The PDK used here is ASAP7 with modified .lib files: the timing, capacitance and power values were changed, while the .lef, .gds and wire RC files are unchanged. All results below are for the modified .lib, and differ from what the original PDK gives.

$ cat config.mk
export PLATFORM = asap7
export DESIGN_NAME = memory_port_arbiter
export DESIGN_NICKNAME = d
export VERILOG_FILES = /design/src/rtl/memory_port_arbiter.sv
export SDC_FILE = /design/constraint.sdc
export NUM_CORES = 1
export LEC_CHECK = 0
export ABC_AREA = 1
export BUFFER_PORTS_ARGS = -buffer_cell BUFx2_ASAP7_75t_R
export CORE_UTILIZATION = 30
export CORNER = TC
export CTS_BUF_LIST = BUFx16f_ASAP7_75t_R
export CTS_CLUSTER_DIAMETER = 25
export CTS_CLUSTER_SIZE = 10
export DETAILED_ROUTE_END_ITERATION = 6
export PLACE_DENSITY = 0.57
export SYNTH_ARGS = -nofsm -noshare
export SYNTH_HDL_FRONTEND = slang
export SYNTH_SLANG_ARGS = --single-unit
export TC_NLDM_LIB_FILES = /design/modified/asap7sc7p5t_AO_RVT_TT_nldm_211120.lib /design/modified/asap7sc7p5t_INVBUF_RVT_TT_nldm_220122.lib /design/modified/asap7sc7p5t_OA_RVT_TT_nldm_211120.lib /design/modified/asap7sc7p5t_SIMPLE_RVT_TT_nldm_211120.lib /design/modified/asap7sc7p5t_SEQ_RVT_TT_nldm_220123.lib
$ cat constraint.sdc
# times in ps, capacitances in fF
create_clock -name clk_i -period 230 [get_ports clk_i]
set_input_delay 11.5 -clock clk_i [delete_from_list [all_inputs] [get_ports clk_i]]
set_output_delay 11.5 -clock clk_i [all_outputs]
set_load 2 [all_outputs]
$ cat src/rtl/memory_port_arbiter.sv
// Arbitrates the single data-memory port between the load unit and the store buffer,
// with one outstanding bus transaction, starvation guard, timeout and flush handling.
module memory_port_arbiter #(
  parameter int unsigned STARVE_LIMIT   = 4,
  parameter int unsigned TIMEOUT_CYCLES = 64
) (
  input  logic        clk_i,
  input  logic        rst_n_i,
  input  logic        flush_i,
  input  logic        ld_req_i,
  input  logic [31:0] ld_addr_i,
  input  logic [1:0]  ld_width_i,
  output logic        ld_gnt_o,
  output logic        ld_valid_o,
  output logic [31:0] ld_data_o,
  output logic        ld_err_o,
  input  logic        st_req_i,
  input  logic [31:0] st_addr_i,
  input  logic [31:0] st_data_i,
  input  logic [1:0]  st_width_i,
  input  logic        st_buf_full_i,
  output logic        st_gnt_o,
  output logic        st_done_o,
  output logic        st_err_o,
  output logic        bus_req_o,
  output logic        bus_we_o,
  output logic [31:0] bus_addr_o,
  output logic [31:0] bus_wdata_o,
  output logic [1:0]  bus_width_o,
  input  logic        bus_ack_i,
  input  logic        bus_err_i,
  input  logic [31:0] bus_rdata_i,
  output logic        idle_o
);

  localparam int unsigned SW = $clog2(STARVE_LIMIT + 1);
  localparam int unsigned TW = $clog2(TIMEOUT_CYCLES);
  localparam logic [SW-1:0] STARVE_MAX = SW'(STARVE_LIMIT);
  localparam logic [TW-1:0] TO_LAST    = TW'(TIMEOUT_CYCLES - 1);

  typedef enum logic [1:0] {
    ST_IDLE       = 2'd0,
    ST_LOAD_WAIT  = 2'd1,
    ST_STORE_WAIT = 2'd2
  } state_e;

  state_e        state_r;
  logic [SW-1:0] starve_cnt_r;
  logic [TW-1:0] to_cnt_r;
  logic          discard_r;
  logic          ld_gnt_s;
  logic          st_gnt_s;
  logic          drop_ld_s;

  // Grant selection, only meaningful while idle.
  always_comb begin
    ld_gnt_s = 1'b0;
    st_gnt_s = 1'b0;
    if (state_r == ST_IDLE) begin
      if (st_req_i && (st_buf_full_i || (starve_cnt_r == STARVE_MAX))) begin
        st_gnt_s = 1'b1;
      end else if (ld_req_i && !flush_i) begin
        ld_gnt_s = 1'b1;
      end else if (st_req_i) begin
        st_gnt_s = 1'b1;
      end else begin
        st_gnt_s = 1'b0;
      end
    end else begin
      ld_gnt_s = 1'b0;
      st_gnt_s = 1'b0;
    end
  end

  // A flush arriving on the completion cycle also kills the load response.
  assign drop_ld_s = discard_r | flush_i;

  assign ld_gnt_o = ld_gnt_s;
  assign st_gnt_o = st_gnt_s;
  assign idle_o   = (state_r == ST_IDLE) & ~ld_req_i & ~st_req_i;

  // Transaction sequencer with registered bus fields and response pulses.
  always_ff @(posedge clk_i or negedge rst_n_i) begin
    if (!rst_n_i) begin
      state_r      <= ST_IDLE;
      starve_cnt_r <= '0;
      to_cnt_r     <= '0;
      discard_r    <= 1'b0;
      bus_req_o    <= 1'b0;
      bus_we_o     <= 1'b0;
      bus_addr_o   <= 32'd0;
      bus_wdata_o  <= 32'd0;
      bus_width_o  <= 2'd0;
      ld_valid_o   <= 1'b0;
      ld_data_o    <= 32'd0;
      ld_err_o     <= 1'b0;
      st_done_o    <= 1'b0;
      st_err_o     <= 1'b0;
    end else begin
      ld_valid_o <= 1'b0;
      st_done_o  <= 1'b0;

      if (!st_req_i || st_gnt_s) begin
        starve_cnt_r <= '0;
      end else if (ld_gnt_s && (starve_cnt_r != STARVE_MAX)) begin
        starve_cnt_r <= starve_cnt_r + SW'(1);
      end else begin
        starve_cnt_r <= starve_cnt_r;
      end

      case (state_r)
        ST_IDLE: begin
          to_cnt_r  <= '0;
          discard_r <= 1'b0;
          if (ld_gnt_s) begin
            bus_req_o   <= 1'b1;
            bus_we_o    <= 1'b0;
            bus_addr_o  <= ld_addr_i;
            bus_width_o <= ld_width_i;
            state_r     <= ST_LOAD_WAIT;
          end else if (st_gnt_s) begin
            bus_req_o   <= 1'b1;
            bus_we_o    <= 1'b1;
            bus_addr_o  <= st_addr_i;
            bus_wdata_o <= st_data_i;
            bus_width_o <= st_width_i;
            state_r     <= ST_STORE_WAIT;
          end else begin
            bus_req_o <= 1'b0;
          end
        end
        ST_LOAD_WAIT: begin
          if (bus_ack_i || (to_cnt_r == TO_LAST)) begin
            bus_req_o <= 1'b0;
            discard_r <= 1'b0;
            state_r   <= ST_IDLE;
            if (!drop_ld_s) begin
              ld_valid_o <= 1'b1;
              if (bus_ack_i) begin
                ld_data_o <= bus_rdata_i;
                ld_err_o  <= bus_err_i;
              end else begin
                ld_err_o  <= 1'b1;
              end
            end
          end else begin
            to_cnt_r <= to_cnt_r + TW'(1);
            if (flush_i) begin
              discard_r <= 1'b1;
            end
          end
        end
        ST_STORE_WAIT: begin
          if (bus_ack_i || (to_cnt_r == TO_LAST)) begin
            bus_req_o <= 1'b0;
            state_r   <= ST_IDLE;
            st_done_o <= 1'b1;
            st_err_o  <= bus_ack_i ? bus_err_i : 1'b1;
          end else begin
            to_cnt_r <= to_cnt_r + TW'(1);
          end
        end
        default: begin
          bus_req_o <= 1'b0;
          state_r   <= ST_IDLE;
        end
      endcase
    end
  end

endmodule

$ cat asap7_excerpts/config.mk
# Excerpt of asap7/config.mk
# The design's config.mk overrides what is set with ?=.
export DONT_USE_CELLS          = *x1p*_ASAP7* *xp*_ASAP7*
export DONT_USE_CELLS          += SDF* ICG*
export MIN_ROUTING_LAYER       ?= M2
export MIN_CLK_ROUTING_LAYER   ?= M4
export MAX_ROUTING_LAYER       ?= M7
$ cat asap7_excerpts/tech.lef
# Excerpt of asap7/lef/asap7_tech_1x_201209.lef
LAYER M2
  TYPE ROUTING ;
  DIRECTION HORIZONTAL ;
  WIDTH 0.018 ;
  PITCH 0.045 0.036 ;
END M2
LAYER M3
  TYPE ROUTING ;
  DIRECTION VERTICAL ;
  PITCH 0.036 ;
  WIDTH 0.018 ;
END M3
LAYER M4
  TYPE ROUTING ;
  DIRECTION HORIZONTAL ;
  PITCH 0.048 ;
  WIDTH 0.024 ;
END M4
LAYER M5
  TYPE ROUTING ;
  DIRECTION VERTICAL ;
  PITCH 0.048 ;
  WIDTH 0.024 ;
END M5
LAYER M6
  TYPE ROUTING ;
  DIRECTION HORIZONTAL ;
  PITCH 0.064 ;
  WIDTH 0.032 ;
END M6
LAYER M7
  TYPE ROUTING ;
  DIRECTION VERTICAL ;
  PITCH 0.064 ;
  WIDTH 0.032 ;
  TYPE ROUTING ;
  DIRECTION VERTICAL ;
END M7
# Excerpt of asap7/lef/asap7sc7p5t_28_R_1x_220121a.lef
SITE asap7sc7p5t
  CLASS CORE ;
  SIZE 0.054 BY 0.270 ;
END asap7sc7p5t
$ cat asap7_excerpts/setRC.tcl
# Excerpt of asap7/setRC.tcl
# kohm/um and fF/um, for estimates until the routed wires are extracted.
set_layer_rc -layer M2 -resistance 4.62311E-02 -capacitance 1.84542E-01
set_layer_rc -layer M3 -resistance 3.63251E-02 -capacitance 1.53955E-01
set_layer_rc -layer M4 -resistance 2.03083E-02 -capacitance 1.89434E-01
set_layer_rc -layer M5 -resistance 1.93005E-02 -capacitance 1.71593E-01
set_layer_rc -layer M6 -resistance 1.18619E-02 -capacitance 1.76146E-01
set_layer_rc -layer M7 -resistance 1.25311E-02 -capacitance 1.47030E-01
set_wire_rc -signal -resistance 3.23151E-02 -capacitance 1.73323E-01
set_wire_rc -clock -resistance 5.13971E-02 -capacitance 1.44549E-01
$ cat asap7_excerpts/modified/cells.lib
/* modified .lib: these are not the original PDK's values */
/* An excerpt, not the whole library; the values are the modified ones that the flow read. It holds,
   for a selection of cell families, the type with the most total area after synthesis of run 1. It
   also covers part of the worst setup path after layout of run 1. Delay tables are given for some
   arcs of that path, cut to the rows and columns near its slews and loads. Where several tables fit
   an arc's edges, the slowest sets its delay; tables that set no delay on this path are left out.
   Further tables are examples, with their first few index points only. Units and nominal
   conditions, the same in each file, are given once. Other cells, attributes and tables are
   omitted. */
/* /design/modified/asap7sc7p5t_AO_RVT_TT_nldm_211120.lib (modified) */
library (asap7sc7p5t_AO_RVT_TT_nldm_211120) {
  delay_model : table_lookup;
  capacitive_load_unit (1,ff);
  leakage_power_unit : "1pW";
  time_unit : "1ps";
  voltage_unit : "1V";
  input_threshold_pct_fall : 50;
  input_threshold_pct_rise : 50;
  nom_voltage : 0.7;
  output_threshold_pct_fall : 50;
  output_threshold_pct_rise : 50;
  slew_lower_threshold_pct_fall : 10;
  slew_lower_threshold_pct_rise : 10;
  slew_upper_threshold_pct_fall : 90;
  slew_upper_threshold_pct_rise : 90;
  lu_table_template (delay_template_7x7_x1) {
    variable_1 : input_net_transition;
    variable_2 : total_output_net_capacitance;
  }
  power_lut_template (power_template_7x7_x1) {
    variable_1 : input_transition_time;
    variable_2 : total_output_net_capacitance;
  }
  cell (AO21x1_ASAP7_75t_R) {
    area : 0.08748;
    leakage_power () {
      value : 155.306;
    }
    pin (Y) {
      direction : output;
      function : "(A1 * A2) + (B)";
      timing () {
        related_pin : "B";
        timing_sense : positive_unate;
        timing_type : combinational;
        when : "(!A1 * A2)";
        cell_rise (delay_template_7x7_x1) {
          index_1 ("10, 20");
          index_2 ("0.72, 1.44");
          values ( \
            "15.2043, 18.2332", \
            "18.1133, 21.1514" \
          );
        }
      }
      internal_power () {
        related_pin : "B";
        when : "(!A1 * !A2)";
        rise_power (power_template_7x7_x1) {
          index_1 ("5, 10");
          index_2 ("0.72, 1.44, 2.88");
          values ( \
            "0.120276, 0.1251, 0.12905", \
            "0.115325, 0.119877, 0.123972" \
          );
        }
      }
    }
    pin (A1) {
      direction : input;
      capacitance : 0.66167;
    }
    pin (A2) {
      direction : input;
      capacitance : 0.678324;
    }
    pin (B) {
      direction : input;
      capacitance : 0.679177;
    }
  }
}
/* /design/modified/asap7sc7p5t_INVBUF_RVT_TT_nldm_220122.lib (modified) */
library (asap7sc7p5t_INVBUF_RVT_TT_nldm_211120) {
  lu_table_template (delay_template_7x7_x1) {
    variable_1 : input_net_transition;
    variable_2 : total_output_net_capacitance;
  }
  cell (BUFx2_ASAP7_75t_R) {
    area : 0.0729;
    leakage_power () {
      value : 122.783;
    }
    pin (Y) {
      direction : output;
      function : "A";
    }
    pin (A) {
      direction : input;
      capacitance : 0.614421;
    }
  }
  cell (BUFx6f_ASAP7_75t_R) {
    area : 0.1458;
    pin (Y) {
      direction : output;
      function : "A";
      timing () {
        related_pin : "A";
        timing_sense : positive_unate;
        timing_type : combinational;
        cell_rise (delay_template_7x7_x1) {
          index_1 ("20, 40");
          index_2 ("5.76, 11.52, 23.04");
          values ( \
            "15.7139, 18.7249, 24.3619", \
            "19.3054, 22.3495, 28.0148" \
          );
        }
      }
    }
    pin (A) {
      direction : input;
      capacitance : 1.3833;
    }
  }
  cell (INVx1_ASAP7_75t_R) {
    area : 0.04374;
    leakage_power () {
      value : 40.927;
    }
    pin (Y) {
      direction : output;
      function : "!A";
    }
    pin (A) {
      direction : input;
      capacitance : 0.545537;
    }
  }
  cell (INVx2_ASAP7_75t_R) {
    area : 0.05832;
    pin (Y) {
      direction : output;
      function : "!A";
      timing () {
        related_pin : "A";
        timing_sense : negative_unate;
        timing_type : combinational;
        cell_fall (delay_template_7x7_x1) {
          index_1 ("5, 10");
          index_2 ("1.44, 2.88, 5.76");
          values ( \
            "6.29682, 8.93377, 14.1349", \
            "8.0407, 10.8233, 15.9601" \
          );
        }
      }
    }
    pin (A) {
      direction : input;
      capacitance : 1.04967;
    }
  }
}
/* /design/modified/asap7sc7p5t_OA_RVT_TT_nldm_211120.lib (modified) */
library (asap7sc7p5t_OA_RVT_TT_nldm_211120) {
  lu_table_template (delay_template_7x7_x1) {
    variable_1 : input_net_transition;
    variable_2 : total_output_net_capacitance;
  }
  cell (OAI22x1_ASAP7_75t_R) {
    area : 0.1458;
    leakage_power () {
      value : 211.133;
    }
    pin (Y) {
      direction : output;
      function : "(!A1 * !A2) + (!B1 * !B2)";
      timing () {
        related_pin : "A1";
        timing_sense : negative_unate;
        timing_type : combinational;
        cell_rise (delay_template_7x7_x1) {
          index_1 ("5, 10");
          index_2 ("0.72, 1.44");
          values ( \
            "9.70465, 12.4828", \
            "10.8754, 13.6619" \
          );
        }
      }
    }
    pin (A1) {
      direction : input;
      capacitance : 1.28432;
    }
    pin (A2) {
      direction : input;
      capacitance : 1.44984;
    }
    pin (B1) {
      direction : input;
      capacitance : 1.1745;
    }
    pin (B2) {
      direction : input;
      capacitance : 1.34615;
    }
  }
}
/* /design/modified/asap7sc7p5t_SIMPLE_RVT_TT_nldm_211120.lib (modified) */
library (asap7sc7p5t_SIMPLE_RVT_TT_nldm_211120) {
  lu_table_template (delay_template_7x7_x1) {
    variable_1 : input_net_transition;
    variable_2 : total_output_net_capacitance;
  }
  power_lut_template (power_template_7x7_x1) {
    variable_1 : input_transition_time;
    variable_2 : total_output_net_capacitance;
  }
  cell (AND3x1_ASAP7_75t_R) {
    area : 0.08748;
    leakage_power () {
      value : 106.806;
    }
    pin (Y) {
      direction : output;
      function : "(A * B * C)";
      timing () {
        related_pin : "A";
        timing_sense : positive_unate;
        timing_type : combinational;
        cell_rise (delay_template_7x7_x1) {
          index_1 ("20, 40");
          index_2 ("0.72, 1.44");
          values ( \
            "26.5864, 30.3804", \
            "31.5568, 35.4647" \
          );
        }
      }
    }
    pin (A) {
      direction : input;
      capacitance : 0.672321;
    }
    pin (B) {
      direction : input;
      capacitance : 0.630437;
    }
    pin (C) {
      direction : input;
      capacitance : 0.629611;
    }
  }
  cell (NAND2x1_ASAP7_75t_R) {
    area : 0.08748;
    leakage_power () {
      value : 92.1479;
    }
    pin (Y) {
      direction : output;
      function : "(!A) + (!B)";
      timing () {
        related_pin : "A";
        timing_sense : negative_unate;
        timing_type : combinational;
        cell_rise (delay_template_7x7_x1) {
          index_1 ("5, 10, 20");
          index_2 ("0.72, 1.44, 2.88");
          values ( \
            "10.5846, 13.6081, 19.5053", \
            "12.3343, 15.4571, 21.3345", \
            "16.0657, 19.1296, 25.0799" \
          );
        }
      }
    }
    pin (A) {
      direction : input;
      capacitance : 1.13871;
    }
    pin (B) {
      direction : input;
      capacitance : 1.13888;
    }
  }
  cell (NOR2x1_ASAP7_75t_R) {
    area : 0.08748;
    pin (Y) {
      direction : output;
      function : "(!A * !B)";
      timing () {
        related_pin : "B";
        timing_sense : negative_unate;
        timing_type : combinational;
        cell_rise (delay_template_7x7_x1) {
          index_1 ("5, 10");
          index_2 ("1.44, 2.88, 5.76");
          values ( \
            "11.3862, 17.2051, 28.6061", \
            "12.984, 18.7398, 30.2" \
          );
        }
      }
    }
    pin (A) {
      direction : input;
      capacitance : 0.941278;
    }
    pin (B) {
      direction : input;
      capacitance : 0.956149;
    }
  }
  cell (NOR3x1_ASAP7_75t_R) {
    area : 0.16038;
    leakage_power () {
      value : 85.2543;
    }
    pin (Y) {
      direction : output;
      function : "(!A * !B * !C)";
      internal_power () {
        related_pin : "C";
        rise_power (power_template_7x7_x1) {
          index_1 ("5, 10");
          index_2 ("0.72, 1.44");
          values ( \
            "0.76887, 0.769971", \
            "0.764983, 0.767651" \
          );
        }
      }
    }
    pin (A) {
      direction : input;
      capacitance : 1.23689;
    }
    pin (B) {
      direction : input;
      capacitance : 1.20152;
    }
    pin (C) {
      direction : input;
      capacitance : 1.16109;
    }
  }
  cell (OR2x2_ASAP7_75t_R) {
    area : 0.08748;
    leakage_power () {
      value : 172.714;
    }
    pin (Y) {
      direction : output;
      function : "(A) + (B)";
      timing () {
        related_pin : "A";
        timing_sense : positive_unate;
        timing_type : combinational;
        cell_rise (delay_template_7x7_x1) {
          index_1 ("5, 10, 20");
          index_2 ("1.44, 2.88");
          values ( \
            "23.9233, 28.2856", \
            "26.2044, 30.5873", \
            "30.5585, 34.8847" \
          );
        }
      }
    }
    pin (A) {
      direction : input;
      capacitance : 0.53712;
    }
    pin (B) {
      direction : input;
      capacitance : 0.55201;
    }
  }
  cell (TIEHIx1_ASAP7_75t_R) {
    area : 0.04374;
    leakage_power () {
      value : 0.57871;
    }
    pin (H) {
      direction : output;
      function : "1";
    }
  }
  cell (XOR2x2_ASAP7_75t_R) {
    area : 0.16038;
    leakage_power () {
      value : 301.512;
    }
    pin (Y) {
      direction : output;
      function : "(A * !B) + (!A * B)";
      timing () {
        related_pin : "A";
        timing_sense : positive_unate;
        timing_type : combinational;
        when : "!B";
        cell_rise (delay_template_7x7_x1) {
          index_1 ("5, 10");
          index_2 ("1.44, 2.88, 5.76");
          values ( \
            "26.205, 30.6492, 38.2659", \
            "27.5773, 32.0185, 39.635" \
          );
        }
      }
    }
    pin (A) {
      direction : input;
      capacitance : 1.11421;
    }
    pin (B) {
      direction : input;
      capacitance : 1.17616;
    }
  }
}
/* /design/modified/asap7sc7p5t_SEQ_RVT_TT_nldm_220123.lib (modified) */
library (asap7sc7p5t_SEQ_RVT_TT_nldm_220123) {
  lu_table_template (delay_template_7x7) {
    variable_1 : input_net_transition;
    variable_2 : total_output_net_capacitance;
  }
  power_lut_template (passive_power_template_7x1) {
    variable_1 : input_transition_time;
  }
  cell (DFFASRHQNx1_ASAP7_75t_R) {
    area : 0.37908;
    leakage_power () {
      value : 392.435;
    }
    pin (QN) {
      direction : output;
      function : "IQN";
      timing () {
        related_pin : "CLK";
        timing_sense : non_unate;
        timing_type : rising_edge;
        cell_rise (delay_template_7x7) {
          index_1 ("5, 10");
          index_2 ("1.44, 2.88");
          values ( \
            "44.6134, 51.3513", \
            "45.9745, 52.717" \
          );
        }
      }
    }
    pin (CLK) {
      direction : input;
      capacitance : 0.425867;
      internal_power () {
        when : "(!D * !RESETN * !SETN * !QN)";
        rise_power (passive_power_template_7x1) {
          index_1 ("5, 10, 20");
          values ( \
            "0.395181, 0.39088, 0.383657" \
          );
        }
      }
    }
    pin (D) {
      direction : input;
      capacitance : 0.516745;
    }
    pin (RESETN) {
      direction : input;
      capacitance : 0.680607;
    }
    pin (SETN) {
      direction : input;
      capacitance : 0.993094;
    }
    ff (IQN,IQNN) {
      clear : "!SETN";
      clocked_on : "CLK";
      next_state : "!D";
      preset : "!RESETN";
    }
  }
}
The following results are with the modified .lib, not the original.
# Word-level counts from Yosys, hierarchy flattened
# Cells that the tools add are included.
[totals]
register_bits = 116
[op_classes]
reduce_logical = 22
n_mux = 34
n_bitwise = 7
addsub = 2
n_eq_ne = 9
[ops]
columns = ["operator", "count"]
rows = [
  ["32-bit two-way mux", 2],
  ["1-bit two-way mux", 20],
  ["6-bit one-hot mux with 2 select lines", 1],
  ["2-bit two-way mux", 5],
  ["2-bit AND reduction", 5],
  ["3-bit inequality test (second input constant)", 3],
  ["2-bit nonzero test", 4],
  ["6-bit by 1-bit adder with 6-bit output (second input constant)", 1],
  ["6-bit == test (second input constant)", 1],
  ["3-bit two-way mux", 2],
  ["6-bit two-way mux", 1],
  ["3-bit AND reduction", 2],
  ["1-bit NOT", 4],
  ["1-bit one-hot mux with 2 select lines", 2],
  ["2-bit one-hot mux with 2 select lines", 1],
  ["4-bit AND reduction", 1],
  ["3-bit by 1-bit adder with 3-bit output (second input constant)", 1],
  ["3-bit == test (second input constant)", 1],
  ["1-bit logical AND", 3],
  ["1-bit logical OR", 3],
  ["1-bit bitwise AND", 2],
  ["2-bit by 1-bit == test with 1-bit output (second input constant)", 1],
  ["2-bit == test (second input constant)", 1],
  ["1-bit zero test", 2],
  ["other kinds (5)", 5],
]

# Depth between registers and ports, before layout
# Gate-level depths: netlist of run 1.
[depth]
ltp_word = 8
depth_mapped = 8
ltp_nobuf = 7

# Worst setup path after synthesis of run 1
# No wires, ideal clock.
[synth_timing]
path_type = "register to register"
start = "register state_r[1]"
end = "register ld_err_o"
synth_period_minus_slack_ps = 241.1
slack_ps = -11.1
arrival_ps = 226.3
stages_incl_launch_ff = 8
setup_ps = 14.8
path_buffers = 2
path_cell_list = "DFFASRHQNx1 > INVx1 > NOR2x1 > AND3x1 > BUFx2 > NAND2x1 > BUFx2 > OA22x2"
[synth_via]
elab_chain_cells = 2
[synth_lines]
columns = ["item", "line", "rtl"]
rows = [
  ["start: declaration", "47", "state_e state_r;"],
  ["start signal: assignment", "85", "state_r <= ST_IDLE;"],
  ["start signal: assignment", "120", "state_r <= ST_LOAD_WAIT;"],
  ["start signal: assignment", "127", "state_r <= ST_STORE_WAIT;"],
  ["2-bit by 1-bit == test with 1-bit output", "111", "case (state_r)"],
  ["3-bit AND reduction (no source line)", "--", ""],
  ["end signal: assignment", "141", "ld_err_o <= bus_err_i;"],
  ["end: declaration", "16", "output logic ld_err_o,"],
]
# No other way between the ends.
# A chain may end at the register's enable or synchronous reset.

# Final worst setup path of run 1
[layout_timing]
start = "register state_r[1]"
end = "register ld_data_o[31]"
[layout_via]
elab_chain_cells = 2
[layout_lines]
columns = ["item", "line", "rtl"]
rows = [
  ["2-bit by 1-bit == test with 1-bit output", "111", ""],
  ["4-bit AND reduction (no source line)", "--", ""],
  ["end signal: assignment", "140", "ld_data_o <= bus_rdata_i;"],
  ["end: declaration", "15", "output logic [31:0] ld_data_o,"],
]
# No other way between the ends.

# Use of the excerpt's cells after synthesis of run 1
[synth_cell_usage]
columns = ["cell_type", "count", "total_area_um2"]
rows = [
  ["DFFASRHQNx1", 116, 43.973],
  ["AO21x1", 72, 6.299],
  ["NOR3x1", 34, 5.453],
  ["INVx1", 121, 5.293],
  ["OAI22x1", 34, 4.957],
  ["NOR2x1", 44, 3.849],
  ["AND3x1", 41, 3.587],
  ["NAND2x1", 16, 1.400],
  ["BUFx2", 18, 1.312],
  ["BUFx6f", 3, 0.437],
  ["XOR2x2", 1, 0.160],
  ["INVx2", 2, 0.117],
  ["OR2x2", 1, 0.087],
  ["TIEHIx1", 1, 0.044],
  ["other types (14)", 79, 8.223],
  ["all cells", 583, 85.191],
]

# Worst setup path after layout of run 1, arc by arc
# Extracted parasitics: loads include the wires, and delays are computed at the effective capacitance, not at the whole load.
[layout_launch]
path_type = "register to register"
launch_clk_at_ps = 42.1
[layout_path_arcs]
columns = ["cell_type", "pins", "edge_in_out", "wire_delay_in_ps", "input_slew_ps", "fanout", "output_load_fF", "cell_delay_ps", "out_arrival_ps"]
rows = [
  ["DFFASRHQNx1", "CLK -> QN", "rise -> rise", 0.0, 7.0, 2, 1.69, 46.3, 88.4],
  ["BUFx3", "A -> Y", "rise -> rise", 0.2, 22.8, 1, 1.31, 14.8, 103.4],
  ["INVx2", "A -> Y", "rise -> fall", 0.2, 6.2, 2, 1.90, 7.5, 111.0],
  ["NOR2x1", "B -> Y", "fall -> rise", 0.2, 9.1, 3, 2.67, 17.5, 128.7],
  ["AND3x2", "A -> Y", "rise -> rise", 0.3, 31.6, 5, 5.68, 45.9, 174.9],
  ["BUFx6f", "A -> Y", "rise -> rise", 0.9, 34.6, 18, 15.69, 20.8, 196.6],
  ["AND3x1", "A -> Y", "rise -> rise", 5.2, 27.0, 1, 0.72, 28.3, 230.1],
  ["AO21x1", "B -> Y", "rise -> rise", 0.1, 13.9, 1, 0.79, 16.6, 246.8],
]
[layout_capture]
arrival_ps = 246.9
t_required_ps = 254.8
slack_ps = 7.9

The following results are with the modified .lib, not the original.
==> impl_metrics.env, run 1 <==
export IMPL_run_status="finished clean"
export IMPL_firstDrtPassIters=3
export IMPL_placementRows=62
export IMPL_busiest_layer="M3"
export IMPL_finalWorstSetupSlack_ps=7.93
export IMPL_die_h_um=18.9
export IMPL_area_delta_synth_final_pct=58.4
export IMPL_vias=7238
export IMPL_ys_warn_count=1
export IMPL_final_cells=1279
export IMPL_slew_headroom_pct=25.4
export IMPL_crit_path_top_delay_cell="DFFASRHQNx1"
export IMPL_max_freq_ghz=4.50
export IMPL_dpl_instance_area_um2=114
export IMPL_reg2reg_from="state_r[1]"
export IMPL_crit_chain="BUFx3 -> INVx2 -> NOR2x1 -> AND3x2 -> BUFx6f -> AND3x1 -> AO21x1"
export IMPL_p_sw_share_pct=28.8
export IMPL_globalRouteOverflowTotal=0
export IMPL_vias_per_cell=5.66
export IMPL_grt_total_usage_pct=7.82
export IMPL_drive_above_1_share_pct=47.5
export IMPL_final_max_slew_viol_count=0
export IMPL_netlist_area_um2=85.2
export IMPL_finalHoldViolCount=0
export IMPL_hold_path_depth=4
export IMPL_post_place_cells=1074
export IMPL_postRouteAntennaNets=0
export IMPL_hold_path_class="primary input to flop"
export IMPL_die_area_um2=355
export IMPL_rsz0062_at_grt="yes"
export IMPL_htree_levels=4
export IMPL_r2r_cells=7
export IMPL_holdPathEnd="bus_addr_o[10]"
export IMPL_cts_tree="done"
export IMPL_synth_top_cell_by_area="DFFASRHQNx1"
export IMPL_switchingPower_mw=1.25
export IMPL_combPwrFrac_pct=42.6
export IMPL_grt_pass1_vias=7251
export IMPL_finalCritPeriodShare_pct=96.6
export IMPL_path_depth=7
export IMPL_leakage_nw=105
export IMPL_path_class="flop to flop"
export IMPL_grt_first_pass_wirelength_um=3540
export IMPL_clock_latency_ps=43
export IMPL_grt_max_degree=117
export IMPL_drt_initial_drc_count=95
export IMPL_crit_path_end_kind="flop"
export IMPL_cap_viol_max_count=0
export IMPL_critPathLaunchType="flop"
export IMPL_tightestPinTransition_ps=239
export IMPL_multi_input_area_um2=33.9
export IMPL_grt_use_m2_pct=15.6
export IMPL_diodes=0
export IMPL_synth_cells=583
export IMPL_synth_area_top_cells="DFFASRHQNx1 52%, AO21x1 7.4%, NOR3x1 6.4%, INVx1 6.2%, OAI22x1 5.8%"
export IMPL_final_nets=1282
export IMPL_root_buffer="BUFx16f"
export IMPL_finalClockSkew_ps=3.94
export IMPL_cellInternalPower_mw=3.10
export IMPL_crit_buf_inv=3
export IMPL_ys_seq_area_share_pct=51.6
export IMPL_syn_area_per_cell_um2=0.146
export IMPL_required_ps=255
export IMPL_timing_rr_end="ld_data_o[31]"
export IMPL_core_um2=281
export IMPL_start_util_pct=30.3
export IMPL_power_frac_clock_pct=23.4
export IMPL_setup_viol=0
export IMPL_die_w_um=18.9
export IMPL_fin_setup_tns_ps=0
export IMPL_cellPowerDensity_mw_per_mm2=32300
export IMPL_arrival_ps=247
export IMPL_hpwl_um=1600
export IMPL_p_seq_share_pct=34.0
export IMPL_path_delay_family="simple AND/OR/NAND/NOR gates"
export IMPL_final_cell_mix="402 x BUFx2, 123 x INVx1, 116 x DFFASRHQNx1, 116 x TIEHIx1, 72 x AO21x1"
export IMPL_synth_top_area_share_pct=51.6
export IMPL_wl_per_cell_um=1.76
export IMPL_grt_m4_usage_pct=3.04
export IMPL_cts_buffer_depth=2
export IMPL_hold_start="ld_addr_i[10]"
export IMPL_crit_path_max_incr_delay_ps=46
export IMPL_utilization_pct=48.0
export IMPL_fillCellCount=1461
export IMPL_synthDistinctLibCells=28
export IMPL_rrSetupSlack_ps=8
export IMPL_stdcell_area_um2=135
export IMPL_io_pins=247
export IMPL_dp_slack_ps=5.13
export IMPL_cts_buffers=17
export IMPL_finalCriticalPeriod_ps=222
export IMPL_drt_total_wl_um=2250
export IMPL_regArea_um2=44.0
export IMPL_worstPathMaxFanout=18
export IMPL_final_common_cell="BUFx2"
export IMPL_gp_congestion=0.551
export IMPL_drc=0
export IMPL_use_m3_pct=15.6
export IMPL_portBuffers=246
export IMPL_ys_ff_latch=116
export IMPL_ir_worst_vdd_mv=11.1
export IMPL_path_clk_slew_ps=8
export IMPL_cts_sinks=116
[state kept, by name, summed over array words and instances (netlist names), 2 cells and up]
signal        count
bus_addr_o       32
bus_wdata_o      32
ld_data_o        32
to_cnt_r          6
starve_cnt_r      3
bus_width_o       2
state_r           2
[metal layers]
layer	wire length, µm	part of all wire, %	vias to the layer above
M2	784	35	3774
M6	0	0	0
M4	186	8.3	175
M5	182	8.1	0
M1	-	-	2843
M3	1100	49	446
M7	0	0	-
[kinds of logic (layout without fill, tap and decap cells)]
logic type                after synthesis  in the layout  synth area share [%]
and+or+nand+nor                       180            180                  22.0
buffers and inverters                 157            614                  9.72
AOI/OAI and AO/OA                     128            128                  16.4
DFF                                   116            116                  51.6
other                                   1            116                0.0513
xor gates and xnor gates                1              1                 0.188
[per-stage QoR]
step / power, mW / hold slack (ps)
after floorplan: 2.60 / -5.22
after CTS: 4.30 / 0.00428
after global routing: 4.48 / 0.353
after detailed placement: 3.19 / 33.0
final: 4.35 / 1.30
after global placement: 3.19 / 32.8
[worst max path at each step]
stage | endpoint | startpoint
2_1_floorplan | starve_cnt_r[1] | state_r[1]
3_3_place_gp | to_cnt_r[0] | state_r[1]
6_report | ld_data_o[31] | state_r[1]
3_5_place_dp | bus_wdata_o[5] | starve_cnt_r[1]
5_1_grt | bus_addr_o[19] | state_r[1]
4_1_cts | bus_addr_o[5] | starve_cnt_r[0]
[cell type report]
cell class	count	area share, %
clock inverters	15	0.691
flip-flops and latches	116	32.6
clock buffers	17	4.04
inverters	126	4.23
repair buffers	456	26.9
well taps	124	2.68
multi-input cells	309	25.1
tie cells	116	3.76
[Yosys cell counts]
cell type,number
OA21x2,2
OAI22x1,34
AND2x2,35
DFFASRHQNx1,116
INVx3,1
OAI21x1,10
AO21x1,72
OA211x2,1
AND3x1,41
NAND3x1,2
XOR2x2,1
NOR2x1,44
AO22x1,1
NOR3x1,34
BUFx3,10
AOI211x1,2
TIEHIx1,1
INVx4,2
INVx2,2
NAND2x1,16
OR2x2,1
OA22x2,1
AOI21x1,5
INVx1,121
AND2x4,1
NOR2x2,6
BUFx6f,3
BUFx2,18
[power by group through the flow]
stage,clock network (mW),registers [mW],logic [mW]
after floorplan,0,1.48,1.12
after global placement,0,1.48,1.70
after detailed placement,0,1.49,1.70
after CTS,1.03,1.48,1.79
after global routing,1.06,1.49,1.94
final,1.02,1.48,1.85
[timing repair]
| action | CTS | global route |
|---|---|---|
| pin swaps | 3 | 5 |
| setup endpoints to repair | 2 | 91 |
| endpoints found under the hold margin | 187 | 0 |
| gates cloned | 0 | 2 |
| hold buffers | 158 | 0 |
| gates resized for setup | 2 | 35 |
| setup buffers | 6 | 8 |
[tightest hold or removal path: stages]
cell	delay, ps
BUFx2	11
BUFx2	12
OAI22x1	10
NOR2x1	9
No activity file was read; power rests on OpenSTA's default activity.
==> run 2: changes to the inputs <==
--- a/config.mk
+++ b/config.mk
@@ -7,13 +7,13 @@
 export LEC_CHECK = 0
 export ABC_AREA = 1
 export BUFFER_PORTS_ARGS = -buffer_cell BUFx2_ASAP7_75t_R
-export CORE_UTILIZATION = 30
+export CORE_UTILIZATION = 25
 export CORNER = TC
 export CTS_BUF_LIST = BUFx16f_ASAP7_75t_R
 export CTS_CLUSTER_DIAMETER = 25
 export CTS_CLUSTER_SIZE = 10
 export DETAILED_ROUTE_END_ITERATION = 6
-export PLACE_DENSITY = 0.57
+export PLACE_DENSITY = 0.5
 export SYNTH_ARGS = -nofsm -noshare
 export SYNTH_HDL_FRONTEND = slang
 export SYNTH_SLANG_ARGS = --single-unit
The following results are with the modified .lib, not the original.
==> run 2 against run 1 <==
Clock skew increased by 5.9 ps. Clock-buffer cell count unchanged. Combinational power increased by 6%. Maximum frequency decreased by 3.2%. Cell count increased by 3.2%. Hold slack improved by 0.43 ps. Highest routed layer unchanged. Largest power group unchanged. Critical path type unchanged. Sequential power about the same. Power increased by 2.8%. Die area increased by 18%. Wire length increased by 6.2%.
==> impl_metrics.env, run 2 (same netlist as run 1, synthesis figures left out) <==
export IMPL_dpl_instance_area_um2=115
export IMPL_stdcell_area_um2=141
export IMPL_crit_path_top_delay_cell="DFFASRHQNx1"
export IMPL_path_class="flop to flop"
export IMPL_ir_worst_vdd_mv=10.2
export IMPL_die_w_um=20.5
export IMPL_postRouteAntennaNets=0
export IMPL_vias_per_cell=5.61
export IMPL_setup_viol=0
export IMPL_finalCriticalPeriod_ps=230
export IMPL_cap_viol_max_count=0
export IMPL_path_common_cell="AND3x1"
export IMPL_drive_above_1_share_pct=50.2
export IMPL_crit_path_end_kind="flop"
export IMPL_area_delta_synth_final_pct=65.8
export IMPL_required_ps=255
export IMPL_clock_latency_ps=48
export IMPL_max_freq_ghz=4.36
export IMPL_critPathLaunchType="flop"
export IMPL_cts_buffers=17
export IMPL_firstDrtPassIters=4
export IMPL_slew_headroom_pct=68.6
export IMPL_leakage_nw=112
export IMPL_gp_congestion=0.551
export IMPL_io_pins=247
export IMPL_grt_first_pass_wirelength_um=3620
export IMPL_die_area_um2=419
export IMPL_hpwl_um=1700
export IMPL_htree_levels=4
export IMPL_die_h_um=20.5
export IMPL_fillCellCount=1720
export IMPL_globalRouteOverflowTotal=0
export IMPL_final_common_cell="BUFx2"
export IMPL_drt_initial_drc_count=139
export IMPL_final_cells=1320
export IMPL_utilization_pct=41.8
export IMPL_finalClockSkew_ps=9.88
export IMPL_worstPathMaxFanout=33
export IMPL_core_um2=338
export IMPL_start_util_pct=25.2
export IMPL_regArea_um2=44.0
export IMPL_arrival_ps=254
export IMPL_placementRows=68
export IMPL_finalCritPeriodShare_pct=99.8
export IMPL_whs_ps=1.73
export IMPL_path_clk_slew_ps=9
export IMPL_grt_total_usage_pct=6.92
export IMPL_root_buffer="BUFx16f"
export IMPL_final_cell_mix="421 x BUFx2, 123 x INVx1, 116 x DFFASRHQNx1, 116 x TIEHIx1, 72 x AO21x1"
export IMPL_rsz0062_at_grt="yes"
export IMPL_drc=0
export IMPL_cellPowerDensity_mw_per_mm2=31700
export IMPL_crit_chain="BUFx3 -> NOR2x1 -> AND3x1 -> BUFx6f -> AND3x1 -> AO21x1"
export IMPL_post_place_cells=1088
export IMPL_final_nets=1311
export IMPL_grt_pass1_vias=7366
export IMPL_final_max_slew_viol_count=0
export IMPL_run_status="finished clean"
export IMPL_reg_top3="bus_addr_o x32, bus_wdata_o x32, ld_data_o x32"
export IMPL_cts_buffer_depth=2
export IMPL_finalHoldViolCount=0
export IMPL_vias=7401
export IMPL_cts_sinks=116
export IMPL_drt_total_wl_um=2390
export IMPL_tightestPinTransition_ps=100
export IMPL_crit_path_max_incr_delay_ps=49
export IMPL_diodes=0
export IMPL_hold_path_class="primary input to asynchronous set/reset pin"
export IMPL_grt_max_degree=49
export IMPL_wl_per_cell_um=1.81
export IMPL_cts_tree="done"
export IMPL_multi_input_area_um2=36.3
export IMPL_portBuffers=246
## run 2: changes by cell type in the layout (fill, tap and decap cells not counted), moves of 3 or more
cell | previous run | this run
NOR3x2 | 5 | 23
BUFx2 | 402 | 421
BUFx6f | 25 | 15
BUFx3 | 22 | 31
BUFx12f | 4 | 10
BUFx4f | 1 | 4
NOR3x1 | 29 | 11
## run 2: final cells by class
cell class | count | share of cell area (%)
clock buffer | 17 | 3.86
clock inverter | 15 | 0.661
inverter | 126 | 4.06
multi-input combinational | 309 | 25.7
sequential | 116 | 31.1
tap | 136 | 2.81
tie | 116 | 3.59
timing repair buffer | 485 | 28.2
## run 2: worst max-delay path, delay by kind of cell (launching register included)
kind | cells | cell delay (ps)
AO/OA/AOI/OAI | 1 | 17
buffers and inverters | 2 | 43
flip-flops | 1 | 49
AND/OR/NAND/NOR | 3 | 89
## run 2: where the power goes
part / total (mW) / internal, mW / switching (mW)
Sequential: 1.47 / 1.40 / 0.0743
Clock: 1.03 / 0.730 / 0.298
Combinational: 1.97 / 1.05 / 0.926
Total: 4.47 / 3.17 / 1.30
## run 2: timing repair
item / CTS / global route
setup buffers: 9 / 11
gates cloned: 0 / 5
pin swaps: 2 / 37
gates resized for setup: 3 / 61
endpoints found under the setup margin: 2 / 107
hold buffers: 176 / 1
endpoints found under the hold margin: 121 / 1
## run 2: stage by stage
step           setup TNS [ps]  power (mW)  setup slack (ps)
5_1_grt                  -215        4.60             -6.73
2_1_floorplan           -67.1        2.60             -5.71
6_report                    0        4.47             0.496
3_5_place_dp                0        3.21              9.24
4_1_cts                     0        4.34             0.396
3_3_place_gp                0        3.21              9.79
## run 2: metal layers
layer	routed length, µm	vias up	track usage, %
M7	0	-	0
M4	181	182	2.60
M1	-	2888	-
M6	0	0	0
M2	849	3964	13.8
M3	1190	367	14.5
M5	164	0	2.90
## run 2: path summary, 6_finish.rpt
check	from	endpoint	slack, ps	cells past startpoint
worst max-delay path	state_r[0]	ld_data_o[7]	0.5	6
worst min-delay path	rst_n_i	to_cnt_r[2]	2	4
worst max register to register	state_r[0]	ld_data_o[7]	0.5	6
worst min register to register	st_err_o	st_err_o	48	1
max in group asynchronous	rst_n_i	bus_addr_o[19]	185	4
min in group clk_i	ld_addr_i[9]	bus_addr_o[9]	2	4
==> run 3: changes to the inputs <==
--- a/config.mk
+++ b/config.mk
@@ -7,13 +7,15 @@
 export LEC_CHECK = 0
 export ABC_AREA = 1
 export BUFFER_PORTS_ARGS = -buffer_cell BUFx2_ASAP7_75t_R
+export CELL_PAD_IN_SITES_DETAIL_PLACEMENT = 0
+export CELL_PAD_IN_SITES_GLOBAL_PLACEMENT = 1
 export CORE_UTILIZATION = 25
 export CORNER = TC
 export CTS_BUF_LIST = BUFx16f_ASAP7_75t_R
 export CTS_CLUSTER_DIAMETER = 25
 export CTS_CLUSTER_SIZE = 10
 export DETAILED_ROUTE_END_ITERATION = 6
-export PLACE_DENSITY = 0.5
+export PLACE_DENSITY = 0.6
 export SYNTH_ARGS = -nofsm -noshare
 export SYNTH_HDL_FRONTEND = slang
 export SYNTH_SLANG_ARGS = --single-unit
The following results are with the modified .lib, not the original.
==> run 3 against run 2 <==
Cell area down 2.2%. Combinational power decreased by 4%. Setup slack gained 1.1 ps. First-iteration DRC count down 13%. Via count rose by 0.54%. Critical endpoint is now bus_addr_o[14]. Largest cell class unchanged. Largest power group unchanged.
==> impl_metrics.env, run 3 (same netlist as run 1, synthesis figures left out) <==
export IMPL_grt_first_pass_wirelength_um=3630
export IMPL_portBuffers=246
export IMPL_drive_above_1_share_pct=49.2
export IMPL_rrSetupSlack_ps=2
export IMPL_rsz0062_at_grt="yes"
export IMPL_core_um2=338
export IMPL_cts_buffer_depth=2
export IMPL_vias_per_cell=5.66
export IMPL_postRouteAntennaNets=0
export IMPL_final_nets=1305
export IMPL_hold_path_depth=4
export IMPL_slew_headroom_pct=68.4
export IMPL_path_clk_slew_ps=8
export IMPL_root_buffer="BUFx16f"
export IMPL_path_class="flop to flop"
export IMPL_reg_top3="bus_addr_o x32, bus_wdata_o x32, ld_data_o x32"
export IMPL_regArea_um2=44.0
export IMPL_finalClockSkew_ps=5.84
export IMPL_leakage_nw=107
export IMPL_required_ps=256
export IMPL_route_m4_wl_um=172
export IMPL_utilization_pct=40.8
export IMPL_stdcell_area_um2=138
export IMPL_drc=0
export IMPL_htree_levels=4
export IMPL_setup_viol=0
export IMPL_hold_path_class="primary input to flop"
export IMPL_crit_path_end_kind="flop"
export IMPL_cts_tree="done"
export IMPL_firstDrtPassIters=4
export IMPL_area_delta_synth_final_pct=62.1
export IMPL_fillCellCount=1737
export IMPL_vias=7441
export IMPL_cts_buffers=17
export IMPL_drt_total_wl_um=2410
export IMPL_clock_latency_ps=44
export IMPL_gp_congestion=0.555
export IMPL_finalCritPeriodShare_pct=99.3
export IMPL_start_util_pct=25.2
export IMPL_crit_path_max_incr_delay_ps=49
export IMPL_max_freq_ghz=4.38
export IMPL_tightestPinTransition_ps=101
export IMPL_grt_pass1_vias=7245
export IMPL_arrival_ps=254
export IMPL_crit_chain="AND2x4 -> AO21x2 -> BUFx3 -> AOI21x1 -> BUFx10 -> BUFx12f -> NOR3x2 -> NOR2x1"
export IMPL_cts_sinks=116
export IMPL_hpwl_um=1710
export IMPL_multi_input_area_um2=34.9
export IMPL_grt_max_degree=58
export IMPL_die_h_um=20.5
export IMPL_globalRouteOverflowTotal=0
export IMPL_wl_m3_um=1190
export IMPL_final_common_cell="BUFx2"
export IMPL_worstPathMaxFanout=11
export IMPL_final_cell_mix="429 x BUFx2, 123 x INVx1, 116 x DFFASRHQNx1, 116 x TIEHIx1, 71 x AO21x1"
export IMPL_dpl_instance_area_um2=114
export IMPL_die_w_um=20.5
export IMPL_diodes=0
export IMPL_crit_path_top_delay_cell="DFFASRHQNx1"
export IMPL_r2r_cells=8
export IMPL_io_pins=247
export IMPL_die_area_um2=419
export IMPL_wl_m2_um=893
export IMPL_grt_total_usage_pct=6.96
export IMPL_finalHoldViolCount=0
export IMPL_wl_per_cell_um=1.83
export IMPL_finalCriticalPeriod_ps=228
export IMPL_placementRows=68
export IMPL_cellPowerDensity_mw_per_mm2=31900
export IMPL_cap_viol_max_count=0
export IMPL_ir_worst_vdd_mv=11.5
export IMPL_drt_initial_drc_count=121
export IMPL_critPathLaunchType="flop"
export IMPL_run_status="finished clean"
export IMPL_final_max_slew_viol_count=0
[run 3: cell types whose count changed in the layout (fill, tap and decap cells not counted), moves of 2 or more]
| cell | before | now |
|---|---|---|
| NOR3x1 | 11 | 23 |
| NOR3x2 | 23 | 11 |
| BUFx2 | 421 | 429 |
| BUFx3 | 31 | 27 |
| BUFx6f | 15 | 11 |
| BUFx4f | 4 | 1 |
| INVx3 | 4 | 7 |
| BUFx10 | 1 | 3 |
| BUFx12f | 10 | 8 |
| INVx2 | 9 | 7 |
[run 3: final timing paths]
path | start | to
worst max-delay path | starve_cnt_r[1] | bus_addr_o[14]
worst min-delay path | ld_addr_i[13] | bus_addr_o[13]
worst max register to register | starve_cnt_r[1] | bus_addr_o[14]
worst min register to register | st_err_o | st_err_o
max in group asynchronous | rst_n_i | bus_wdata_o[24]
min in group asynchronous | rst_n_i | st_done_o
[run 3: layer usage]
layer | vias up | part of all wire [%] | track usage (%)
M7 | - | 0 | 0
M6 | 0 | 0 | 0
M5 | 2 | 6.5 | 2.81
M4 | 178 | 7.1 | 2.49
M3 | 370 | 49 | 14.4
M2 | 4008 | 37 | 14.3
M1 | 2883 | - | -
[run 3: report_power, final]
group,total [mW],leakage [nW],switching (mW),internal [mW]
clock network,1.03,8.54,0.299,0.731
logic,1.90,71.5,0.903,0.999
registers,1.47,27.2,0.0740,1.40
total,4.41,107,1.28,3.13
[run 3: final cells by class]
class                      count  area share, %
tie                          116           3.67
multi-input combinational    309           25.3
sequential                   116           31.8
clock buffer                  17           3.95
timing repair buffer         479           27.6
clock inverter                15          0.686
tap                          136           2.87
inverter                     126           4.15
[run 3: critical path, delay by kind of cell, from the launching register on]
family / cells / cell delay (ps)
buf+inv: 3 / 50
simple gates: 3 / 56
compound gates: 2 / 48
flops: 1 / 49
[run 3: what timing repair did]
action	in CTS	in global routing
endpoints found under the setup margin	2	75
hold buffers	184	1
gates resized for setup	9	33
gates cloned	1	0
pin swaps	2	13
endpoints found under the hold margin	128	1
setup buffers	7	10
[run 3: stage by stage]
step           total power, mW  setup WS, ps  setup TNS, ps  instances  hold WS [ps]
2_1_floorplan             2.60         -5.71          -67.1        698         -5.22
3_5_place_dp              3.19          4.35              0       1080          31.2
5_1_grt                   4.54         -7.40          -80.9       1314         0.104
4_1_cts                   4.34         -5.56          -71.4       1304        0.0749
3_3_place_gp              3.19          4.96              0       1080          30.4
6_report                  4.41          1.61              0       1314          1.93
